**src/rtl/led_sys_ctrl_pkg.sv**
```systemverilog
// led_sys_pkg: FSM encoding, timing defaults and clock constant shared by led_sys_ctrl
package led_sys_pkg;
  typedef enum logic {IDLE = 1'b0, RUN = 1'b1} state_t;
  localparam logic [31:0] CLK_FREQ        = 32'd50_000_000;
  localparam logic [31:0] DEB_MAX_DEF     = 32'd999_999;
  localparam logic [31:0] TIMEOUT_MAX_DEF = 32'd499_999_999;
endpackage

```
**src/rtl/led_sys_ctrl_if.sv**
```systemverilog
// led_sys_ctrl_if: button input and enable/flag outputs between the controller and its user
interface led_sys_ctrl_if;
  logic key_n;
  logic system_en;
  logic key_flag;
  modport master (output key_n, input system_en, input key_flag);
  modport slave (input key_n, output system_en, output key_flag);
endinterface

```
**src/rtl/led_sys_ctrl_key_debounce.sv**
```systemverilog
// key_debounce: synchronises and debounces an active-low button, pulsing key_flag once per press
module key_debounce
  import led_sys_pkg::*;
#(
  parameter logic [31:0] DEB_MAX = DEB_MAX_DEF
) (
  input  logic clk,
  input  logic rst_n,
  input  logic key_n,
  output logic key_flag,
  output logic key_stable
);
  logic        r_sync1, r_sync2, r_stable, r_flag;
  logic [31:0] r_cnt;
  // two-flop synchroniser; idle level is released (1)
  always_ff @(posedge clk or negedge rst_n)
    if (!rst_n) {r_sync1, r_sync2} <= 2'b11;
    else {r_sync1, r_sync2} <= {key_n, r_sync1};
  // accept a new level only after DEB_MAX+1 consecutive mismatching cycles; flag only the press
  always_ff @(posedge clk or negedge rst_n)
    if (!rst_n) begin
      r_cnt    <= '0;
      r_stable <= 1'b1;
      r_flag   <= 1'b0;
    end else begin
      r_flag <= 1'b0;
      if (r_sync2 == r_stable) r_cnt <= '0;
      else if (r_cnt < DEB_MAX) r_cnt <= r_cnt + 32'd1;
      else begin
        r_stable <= r_sync2;
        r_cnt    <= '0;
        r_flag   <= ~r_sync2;
      end
    end
  assign key_flag   = r_flag;
  assign key_stable = r_stable;
endmodule

```
**src/rtl/led_sys_ctrl.sv**
```systemverilog
// led_sys_ctrl: toggles system_en on each debounced press; LED_SYS_AUTO_OFF_EN adds an auto-off timer
module led_sys_ctrl
  import led_sys_pkg::*;
#(
  parameter logic [31:0] DEB_MAX     = DEB_MAX_DEF,
  parameter logic [31:0] TIMEOUT_MAX = TIMEOUT_MAX_DEF
) (
  input logic           clk,
  input logic           rst_n,
  led_sys_ctrl_if.slave bus
);
  logic   w_key_flag, w_key_stable, w_unused;
  state_t r_state;
  key_debounce #(.DEB_MAX(DEB_MAX)) u_deb (
    .clk       (clk),
    .rst_n     (rst_n),
    .key_n     (bus.key_n),
    .key_flag  (w_key_flag),
    .key_stable(w_key_stable)
  );
`ifdef LED_SYS_AUTO_OFF_EN
  logic [31:0] r_tmo;
  // press or expired run time both return to IDLE exactly once; the timer only counts in RUN
  always_ff @(posedge clk or negedge rst_n)
    if (!rst_n) begin
      r_state <= IDLE;
      r_tmo   <= '0;
    end else if (r_state == RUN) begin
      if (w_key_flag || r_tmo == TIMEOUT_MAX) begin
        r_state <= IDLE;
        r_tmo   <= '0;
      end else r_tmo <= r_tmo + 32'd1;
    end else begin
      r_tmo <= '0;
      if (w_key_flag) r_state <= RUN;
    end
  assign w_unused = w_key_stable;
`else
  // each debounced press flips between IDLE and RUN
  always_ff @(posedge clk or negedge rst_n)
    if (!rst_n) r_state <= IDLE;
    else if (w_key_flag) r_state <= (r_state == RUN) ? IDLE : RUN;
  assign w_unused = w_key_stable ^ (^TIMEOUT_MAX);
`endif
  assign bus.system_en = r_state;
  assign bus.key_flag  = w_key_flag;
endmodule

```
**src/flat_wrapper.sv**
```systemverilog
// flat-port wrapper written by rule: the top's interface ports become plain ports
module led_sys_ctrl_flat import led_sys_pkg::*;
#(
  parameter logic [31:0] DEB_MAX     = DEB_MAX_DEF,
  parameter logic [31:0] TIMEOUT_MAX = TIMEOUT_MAX_DEF
)
  (clk, rst_n, bus_key_n, bus_system_en, bus_key_flag);
  led_sys_ctrl_if bus_i ();
  input logic clk;
  input logic rst_n;
  input wire logic [$bits(bus_i.key_n)-1:0] bus_key_n;
  output wire logic [$bits(bus_i.system_en)-1:0] bus_system_en;
  output wire logic [$bits(bus_i.key_flag)-1:0] bus_key_flag;
  assign bus_i.key_n = bus_key_n;
  assign bus_system_en = bus_i.system_en;
  assign bus_key_flag = bus_i.key_flag;
  led_sys_ctrl #(.DEB_MAX(DEB_MAX), .TIMEOUT_MAX(TIMEOUT_MAX)) u_core (.clk(clk), .rst_n(rst_n), .bus(bus_i));
endmodule
```
**config.mk**
```make
export PLATFORM = ihp-sg13g2
export DESIGN_NAME = led_sys_ctrl_flat
export DESIGN_NICKNAME = d
export VERILOG_FILES = /design/src/rtl/led_sys_ctrl_pkg.sv /design/src/rtl/led_sys_ctrl_if.sv /design/src/rtl/led_sys_ctrl_key_debounce.sv /design/src/rtl/led_sys_ctrl.sv /design/src/flat_wrapper.sv
export SDC_FILE = /design/constraint.sdc
export NUM_CORES = 1
export LEC_CHECK = 0
export BUFFER_PORTS_ARGS = -buffer_cell sg13g2_buf_2
export CAP_MARGIN = 0
export CELL_PAD_IN_SITES_DETAIL_PLACEMENT = 1
export CELL_PAD_IN_SITES_GLOBAL_PLACEMENT = 2
export CORE_UTILIZATION = 43
export DETAILED_ROUTE_END_ITERATION = 8
export PLACE_DENSITY = 0.93
export SLEW_MARGIN = 25
export SYNTH_ARGS = -nofsm -noshare
export SYNTH_HDL_FRONTEND = slang
export SYNTH_SLANG_ARGS = --single-unit
```
**constraint.sdc**
```tcl
create_clock -name clk -period 1.9 [get_ports clk]
set_input_delay 0.19 -clock clk [delete_from_list [all_inputs] [get_ports clk]]
set_output_delay 0.19 -clock clk [all_outputs]
set_load 0.02 [all_outputs]
```
==> reports/qor.yml, run 1 <==
routing:
  wl_metal3_um: 1250
  postRouteAntennaNets: 0
  drcViolationCount: 0
  route.metal4.wl_um: 14
  viasPerCell: 6.07
  drt-pass1-iter-count: 4
  via_count: 746
  first_iter_violations: 22
  wire_per_inst_um: 23.0
  routed_wl_um: 2830
  wl_metal2_um: 1560
synth:
  synthCells: 109
  ys_top_cells_by_area: "dfrbpq_1, xnor2_1, nor2_1, xor2_1, nor3_2"
  ys_ff_latch: 25
  synth_largest_area_cell: "dfrbpq_1"
  synthFlopType: "dfrbpq_1"
  yosysWarnings: 1
  synth_fp_nets: 112
  yosys.area.top_type_share: 0.569
  yosys.cell_types.count: 23
  synth-seq-area-share: 0.569
  syn_area_per_cell_um2: 19.7
  syn-cell-area_um2: 2150
clocking:
  htreeDepth: 2
  cts_hold_buf: 0
  postCtsSetupBuffers: 0
  ctsResizeCount: 0
  cts_sinks: 25
  clkSlewWorstSetupHoldPaths_ps: 50
  cts_made_buffers: 5
  clockRootBuffer: "buf_4"
  insertion_delay_ps: 190
  tritoncts: "built"
  clock_path_buffers: 2
sta:
  period_needed_ps: 1280
  fin_ws_ps: 624
  hold_ws_ps: 119
  grt_setup_unrepaired: "no"
  maxSlewHeadroom: 0.893
  worstMarginPinSlew_ps: 270
  finalHoldViolations: 0
  final_max_slew_viol_count: 0
  drv_fanout: 0
  fin_setup_tns_ps: 0
  setup_viol: 0
  max_freq_mhz: 784
  worst_clock_skew_ps: 4.03
  min_period_over_period: 0.671
place:
  post-place-ws_ps: 633
  dp_hpwl_um: 2090
  dp_cells: 115
  gp_congestion: 0.453
  numPortBuffers: 4
setup_path:
  slowest_delay_ps: 240
  cp_top_family: "simple AND/OR/NAND/NOR gates"
  crit_slowest_cell: "dfrbpq_1"
  cp_num_buf_inv: 1
  crit_chain: "and4_1, nand3_1, a21oi_1, a21o_2, buf_1, nor2_1"
  critPathMaxFanout: 8
  critPathLaunchType: "flip-flop"
  crit_type: "flip-flop to flip-flop"
  required_ps: 1980
  cp.arrival_ps: 1350
  critPathCaptureType: "flip-flop"
finish:
  fin_nets: 125
  layout_common_cells: "dfrbpq_1, nor2_1, xnor2_1"
  drive_gt1_frac: 0.138
  diodes: 0
  layout_commonest_cell: "dfrbpq_1"
  final_cells: 123
  n_fill_cell: 314
  syn_to_final_growth_pct: 4.64
global_route:
  antenna_found_initial: 0
  grt_pass1_vias: 864
  grt_overflow: 0
  grt_usage: 0.0425
  grt_max_degree: 9
  grt_first_pass_wirelength_um: 5100
pwr:
  fin_total_pwr_w: 0.000955
  leakage_nw: 155
  power_per_cell_area_nw_per_um2: 424
  ir_drop_mv: 4.71
min_path:
  min_path_type: "input port to flip-flop"
floorplan:
  fp-row-count: 18
  tap_cells: 0
  fp.dieW_um: 106
  dieArea_um2: 11200
  io-pin-count: 5
  die_h_um: 106
  start_util: 0.451
  core_um2: 4770
outcome:
  status: "finished, final reports clean"
flow_run:
  drv_cap: 0
-- power by group --
part           internal (W)  switching [W]  total [W]
sequential         0.000715     0.00000483   0.000720
clock              0.000102       0.000113   0.000215
combinational    0.00000665      0.0000133  0.0000199
total              0.000824       0.000131   0.000955
-- path summary, 6_finish.rpt --
| kind | cells past startpoint | startpoint | end | slack, ps |
|---|---|---|---|---|
| max in group asynchronous | 3 | rst_n | u_core.bus.system_en | 1200 |
| worst min register to register | 0 | u_core.u_deb.r_sync1 | u_core.u_deb.r_sync2 | 200 |
| worst min-delay path | 2 | bus_key_n | u_core.u_deb.r_sync1 | 120 |
| worst max register to register | 6 | u_core.u_deb.r_cnt[0] | u_core.u_deb.r_cnt[9] | 620 |
| min in group asynchronous | 1 | rst_n | u_core.u_deb.r_cnt[14] | 220 |
| worst max-delay path | 6 | u_core.u_deb.r_cnt[0] | u_core.u_deb.r_cnt[9] | 620 |
-- routing by layer --
layer,part of all wire,track usage
Metal3,0.44,0.0679
Metal5,0,0
Metal4,0.0050,0
Metal2,0.55,0.107
-- flip-flops by register name, indices dropped and copies added, names as in the netlist --
register and cells:
u_core.u_deb.r_cnt 20, u_core.bus.system_en 1, u_core.u_deb.key_flag 1, u_core.u_deb.key_stable 1
u_core.u_deb.r_sync1 1, u_core.u_deb.r_sync2 1
-- cells in the mapped netlist (2+ instances only) --
master	n
dfrbpq_1	25
nor2_1	21
xnor2_1	13
xor2_1	7
inv_1	6
nand3_1	5
nand2_1	4
nand4_1	3
nor2_2	3
nor3_2	3
a21oi_1	2
and4_1	2
buf_8	2
nor3_1	2
o21ai_1	2
or4_1	2
-- cells by family after synthesis --
| family | count (synthesis) | synth area share |
|---|---|---|
| simple gates | 48 | 0.214 |
| flops | 25 | 0.569 |
| xor+xnor | 20 | 0.135 |
| buf+inv | 9 | 0.0438 |
| compound gates | 6 | 0.0295 |
| mux | 1 | 0.00843 |
-- area by class of cell --
cell class                      instances  area (um2)  share of cell area
Inverter                                6        32.7              0.0145
Multi-Input combinational cell         75         833               0.370
Clock buffer                            5        72.6              0.0322
Timing Repair Buffer                    9        72.6              0.0322
Clock inverter                          3        16.3             0.00725
Sequential cell                        25        1220               0.544
-- per-stage QoR --
stage	instance area [um2]	utilization
floorplan	2150	-
global placement	2160	0.454
detailed placement	2160	0.454
CTS	2250	0.472
global route	2250	0.472
finish	2250	0.472
-- worst register-to-register path, delay by kind of cell, from the launching register on --
kind                   cells  stage delay (ps)
and+or+nand+nor            3              430
AOI/OAI and AO/OA          2              300
DFF                        1              240
buffers and inverters      1              180
Power figures use the tool's default switching activity.
==> inputs of run 2 (changes only) <==
CORE_UTILIZATION = 40   (was 43)
PLACE_DENSITY = 0.88   (was 0.93)
clock period = 1.27 ns   (was 1.9 ns; I/O delays follow)
==> reports/qor.yml, run 2 (synthesis results as in run 1) <==
setup_path:
  r2r_setup_slack_ps: 60  # -570 ps
  slowest_delay_ps: 290  # +50 ps
  critPathLaunchType: "flip-flop"
  rr_startpoint: "u_core.u_deb.r_cnt[0]"
  critPathCaptureType: "flip-flop"
  worstReg2RegEnd: "u_core.u_deb.r_cnt[19]"
  worst-path-stages: 6  # unchanged
  cp_top_family: "simple AND/OR/NAND/NOR gates"
  crit_type: "flip-flop to flip-flop"
  crit_slowest_cell: "or4_1"
  cp_num_buf_inv: 1  # unchanged
  cp-endpoint: "u_core.u_deb.r_cnt[19]"
  crit_start: "u_core.u_deb.r_cnt[0]"
  reg2reg_depth: 6  # unchanged
  critPathMaxFanout: 6  # -2
  crit_chain: "nand4_1, or4_1, buf_4, nor2_2, a21oi_1, nor2_1"
  cp.arrival_ps: 1280  # -70 ps
  required_ps: 1340  # -640 ps
pwr:
  leakage_nw: 179  # +15%
  power_switching_w: 0.000194  # +48%
  p_comb_frac: 0.026  # +0.005
  internal-power_w: 0.00124  # +50%
  pwr-share-clk: 0.221  # -0.004
  power_per_cell_area_nw_per_um2: 615  # +45%
  ir_drop_mv: 7.49  # +59%
  seq_power_share: 0.753  # about the same
  p_sw_frac: 0.135  # -0.00196
clocking:
  clkSlewWorstSetupHoldPaths_ps: 50  # about the same
  tritoncts: "built"
  cts_hold_buf: 0  # unchanged
  cts_made_buffers: 5  # unchanged
  clockRootBuffer: "buf_4"
  htreeDepth: 2  # unchanged
  clock_path_buffers: 2  # unchanged
  cts_sinks: 25  # unchanged
  insertion_delay_ps: 190  # about the same
sta:
  worstMarginPinSlew_ps: 278  # +8.28 ps
  min_period_over_period: 0.956  # +0.285
  finalHoldViolations: 0  # unchanged
  hold_ws_ps: 49.8  # -69.2 ps
  fin_setup_tns_ps: 0  # unchanged
  maxSlewHeadroom: 0.889  # -0.00330
  worst_clock_skew_ps: 3.10  # -0.938 ps
  drv_fanout: 0  # unchanged
  max_freq_mhz: 823  # +5.0%
  final_max_slew_viol_count: 0  # unchanged
  grt_setup_unrepaired: "yes"
  setup_viol: 0  # unchanged
  period_needed_ps: 1210  # -61.3 ps
place:
  dp_cells: 116  # +0.87%
  numPortBuffers: 4  # unchanged
  dp_hpwl_um: 2340  # +12%
  gp_congestion: 0.448  # -0.91%
finish:
  final_core_util: 0.444  # -0.0283
  layout_commonest_cell: "dfrbpq_1"
  final_cells: 128  # +4.1%
  ff_latch_area_um2: 1220  # unchanged
  drive_gt1_frac: 0.172  # +0.0337
  largest_register_ffs: 20  # unchanged
  top_register: "u_core.u_deb.r_cnt"
  fin_nets: 130  # +4.0%
  syn_to_final_growth_pct: 8.09
  n_fill_cell: 357  # +14%
  diodes: 0  # unchanged
  multiInputGateArea_um2: 838  # +0.65%
  layout_common_cells: "dfrbpq_1, nor2_1, xnor2_1"
floorplan:
  die_h_um: 108  # +2.5%
  fp-row-count: 19  # +1
  tap_cells: 0  # unchanged
  io-pin-count: 5  # unchanged
  dieArea_um2: 11700  # +5.0%
  start_util: 0.411  # -0.0406
  fp.dieW_um: 108  # +2.5%
  core_um2: 5240  # +9.9%
routing:
  first_iter_violations: 84  # +280%
  drt-pass1-iter-count: 4  # unchanged
  viasPerCell: 6.23  # +2.7%
  via_count: 797  # +6.8%
  drcViolationCount: 0  # unchanged
  wire_per_inst_um: 25.2  # +9.8%
  routed_wl_um: 3230  # +14%
  postRouteAntennaNets: 0  # unchanged
global_route:
  use_metal3: 0.0602  # -0.00767
  antenna_found_initial: 0  # unchanged
  grt_overflow: 0  # unchanged
  grt_first_pass_wirelength_um: 5480  # +7.5%
  grt_pass1_vias: 841  # -2.7%
  gr-usage-metal2: 0.118  # +0.0109
  top_usage_layer: "Metal2"
  grt_max_degree: 9  # unchanged
  grt_util_metal4: 0  # unchanged
  grt_usage: 0.0425  # about the same
flow_run:
  drv_cap: 0  # unchanged
outcome:
  status: "finished, final reports clean"
min_path:
  min_path_type: "input port to flip-flop"
## run 2: repair_timing
item,in CTS,in global routing
setup buffers,2,2
resized for setup,0,2
setup endpoints to repair,6,22
pin swaps,1,1
## run 2: worst reg2reg max path, stage by stage (launching register included)
cell and delay [ps]:
dfrbpq_1 250, nand4_1 210, or4_1 290, buf_4 120, nor2_2 70, a21oi_1 90, nor2_1 70
## run 2: layer usage
layer,share of wire,routed length (um)
Metal4,0.024,78
Metal3,0.40,1300
Metal2,0.57,1850
Metal5,0,0
## run 2: power by group through the flow
| stage | combinational [W] | clock, W | sequential, W |
|---|---|---|---|
| final | 0.0000368 | 0.000317 | 0.00108 |
| after global routing | 0.0000409 | 0.000361 | 0.00108 |
| after CTS | 0.0000367 | 0.000328 | 0.00108 |
| after detailed placement | 0.0000345 | 0 | 0.00109 |
| after global placement | 0.0000334 | 0 | 0.00109 |
| after floorplan | 0.0000189 | 0 | 0.00109 |
## run 2: area by class of cell
type / instances / area share
inverter: 6 / 0.0140
sequential: 25 / 0.527
clock buffer: 5 / 0.0312
timing repair buffer: 14 / 0.0608
clock inverter: 3 / 0.00702
multi-input combinational: 75 / 0.360
## run 2: worst min-delay path by stage
stage,from,to,slack [ps],cells after the start
6_report,bus_key_n,u_core.u_deb.r_sync1,50,2
5_1_grt,bus_key_n,u_core.u_deb.r_sync1,40,2
4_1_cts,bus_key_n,u_core.u_deb.r_sync1,40,2
3_5_place_dp,u_core.u_deb.r_sync1,u_core.u_deb.r_sync2,190,0
3_3_place_gp,u_core.u_deb.r_sync1,u_core.u_deb.r_sync2,180,0
2_1_floorplan,bus_key_n,u_core.u_deb.r_sync1,180,1
## run 2: through the flow
stage                     setup slack [ps]  total power [W]  instance area [um2]
after global placement                44.3          0.00112                 2190
after detailed placement              4.06          0.00113                 2190
after CTS                             37.0          0.00144                 2290
final                                 55.6          0.00143                 2330
after floorplan                        238          0.00111                 2150
after global routing                 -42.4          0.00148                 2330
==> inputs of run 3 (changes only) <==
PLACE_DENSITY = 0.89   (was 0.88)
REMOVE_ABC_BUFFERS = 1   (was unset)
SKIP_LAST_GASP = 1   (was unset)
SYNTH_HIERARCHICAL = 1   (was unset)
==> reports/qor.yml, run 3 <==
outcome:
  status: "finished, final reports clean"
place:
  dp_hpwl_um: 2200  # -6.1%
  dp_cells: 120  # +3.4%
  gp_congestion: 0.452  # +0.69%
  numPortBuffers: 4  # unchanged
sta:
  worstMarginPinSlew_ps: 226  # -51.6 ps
  drv_fanout: 0  # unchanged
  fin_setup_tns_ps: 0  # unchanged
  worst_clock_skew_ps: 2.41  # -0.683 ps
  setup_viol: 0  # unchanged
  final_max_slew_viol_count: 0  # unchanged
  period_needed_ps: 1210  # -6.15 ps
  finalHoldViolations: 0  # unchanged
  max_freq_mhz: 828  # +0.51%
  min_period_over_period: 0.951  # -0.00484
  maxSlewHeadroom: 0.910  # +0.0206
synth:
  syn-cell-area_um2: 2050  # -4.8%
  syn_area_per_cell_um2: 19.7  # -0.23%
  synthCells: 104  # -4.6%
  yosysWarnings: 5  # +4
finish:
  layout_common_cells: "dfrbpq_1, nor2_1, buf_1"
  largest_register_ffs: 20  # unchanged
  syn_to_final_growth_pct: 14.8
  diodes: 0  # unchanged
  final_cells: 132  # +3.1%
  layout_commonest_cell: "dfrbpq_1"
  top_register: "u_core/u_deb/r_cnt"
  drive_gt1_frac: 0.136  # -0.0355
  fin_nets: 134  # +3.1%
setup_path:
  slowest_delay_ps: 240  # -50 ps
  cp.arrival_ps: 1280  # about the same
  reg2reg_depth: 6  # unchanged
  critPathCaptureType: "flip-flop"
  critPathLaunchType: "flip-flop"
  required_ps: 1340  # about the same
  rr_startpoint: "u_core/u_deb/r_cnt[1]"
  crit_type: "flip-flop to flip-flop"
  cp-endpoint: "u_core/u_deb/r_cnt[18]"
  cp_common_cell: "nand4_1"
  crit_slowest_cell: "dfrbpq_1"
  worstReg2RegEnd: "u_core/u_deb/r_cnt[18]"
  r2r_setup_slack_ps: 60  # about the same
  crit_chain: "nand4_1, buf_2, nor4_2, nand4_1, xor2_1, nor2_1"
  crit_start: "u_core/u_deb/r_cnt[1]"
  critPathMaxFanout: 5  # -1
routing:
  viasPerCell: 5.93  # -4.7%
  postRouteAntennaNets: 0  # unchanged
  first_iter_violations: 44  # -48%
  drcViolationCount: 0  # unchanged
  routed_wl_um: 3060  # -5.1%
  drt-pass1-iter-count: 4  # unchanged
  via_count: 783  # -1.8%
  wire_per_inst_um: 23.2  # -8.0%
global_route:
  use_metal3: 0.0568  # -0.00342
  grt_util_metal4: 0  # unchanged
  gr-usage-metal2: 0.122  # +0.00413
  antenna_found_initial: 0  # unchanged
  top_usage_layer: "Metal2"
  grt_pass1_vias: 874  # +3.9%
  grt_overflow: 0  # unchanged
  grt_first_pass_wirelength_um: 5180  # -5.4%
  grt_usage: 0.0426  # +0.000105
  grt_max_degree: 9  # unchanged
floorplan:
  dieArea_um2: 11400  # -3.3%
  start_util: 0.424  # +0.0131
  fp.dieW_um: 107  # -1.6%
  core_um2: 4830  # -7.8%
  tap_cells: 0  # unchanged
  fp-row-count: 18  # -1
  die_h_um: 107  # -1.6%
  io-pin-count: 5  # unchanged
pwr:
  leakage_nw: 152  # -15%
  ir_drop_mv: 5.87  # -22%
  power_per_cell_area_nw_per_um2: 610  # -0.88%
clocking:
  htreeDepth: 2  # unchanged
  cts_hold_buf: 0  # unchanged
  tritoncts: "built"
  clkSlewWorstSetupHoldPaths_ps: 50  # about the same
  cts_made_buffers: 5  # unchanged
  clock_path_buffers: 2  # unchanged
  cts_sinks: 25  # unchanged
  clockRootBuffer: "buf_4"
  insertion_delay_ps: 190  # about the same
min_path:
  min_path_type: "input port to flip-flop"
  min_from: "bus_key_n"
flow_run:
  drv_cap: 0  # unchanged
-- run 3: final cells by class --
class                   count  area [um2]
flip-flops and latches     25        1220
fillers                   323        2480
repair buffers             22         203
clock inverters             3        16.3
inverters                   3        16.3
multi-input cells          74         818
clock buffers               5        72.6
-- run 3: critical path, delay by kind of cell, from the launching register on --
family                    cells  cell delay (ps)
DFF                           1              240
xor gates and xnor gates      1              130
and+or+nand+nor               4              580
buffers and inverters         1              120
-- run 3: metrics by stage --
| stage | cell area, um2 | total power (W) | utilization | setup WS (ps) | hold WS [ps] |
|---|---|---|---|---|---|
| 6_report | 2350 | 0.00143 | 0.486 | 61.7 | 33.8 |
| 5_1_grt | 2350 | 0.00148 | 0.486 | -39.4 | 23.8 |
| 4_1_cts | 2300 | 0.00144 | 0.476 | 19.1 | 28.3 |
| 3_5_place_dp | 2200 | 0.00113 | 0.456 | -2.68 | 194 |
| 3_3_place_gp | 2200 | 0.00113 | 0.456 | 95.9 | 189 |
| 2_1_floorplan | 2030 | 0.00110 | - | 144 | 178 |
-- run 3: worst min path at each step --
| stage | endpoint | cells past startpoint |
|---|---|---|
| 5_1_grt | u_core/u_deb/r_sync1 | 2 |
| 2_1_floorplan | u_core/u_deb/r_sync1 | 1 |
| 3_3_place_gp | u_core/u_deb/r_sync2 | 0 |
| 6_report | u_core/u_deb/r_sync1 | 2 |
| 3_5_place_dp | u_core/u_deb/r_sync2 | 0 |
| 4_1_cts | u_core/u_deb/r_sync1 | 2 |
-- run 3: report_power, final --
part / total, W / switching (W) / internal, W
logic: 0.0000369 / 0.0000215 / 0.0000154
clock network: 0.000320 / 0.000168 / 0.000153
registers: 0.00108 / 0.00000667 / 0.00107
-- run 3: timing repair --
action                                  in CTS  in global routing
cloned                                       0                  0
setup buffers                                0                  4
pin swaps                                    0                  3
endpoints found under the setup margin       1                 18
resized for setup                            1                  3
-- run 3: routing by layer --
layer	wire length, um	vias up	share of wire
Metal5	0	-	0
Metal4	0	0	0
Metal3	1140	0	0.37
Metal2	1920	356	0.63
Metal1	-	427	-
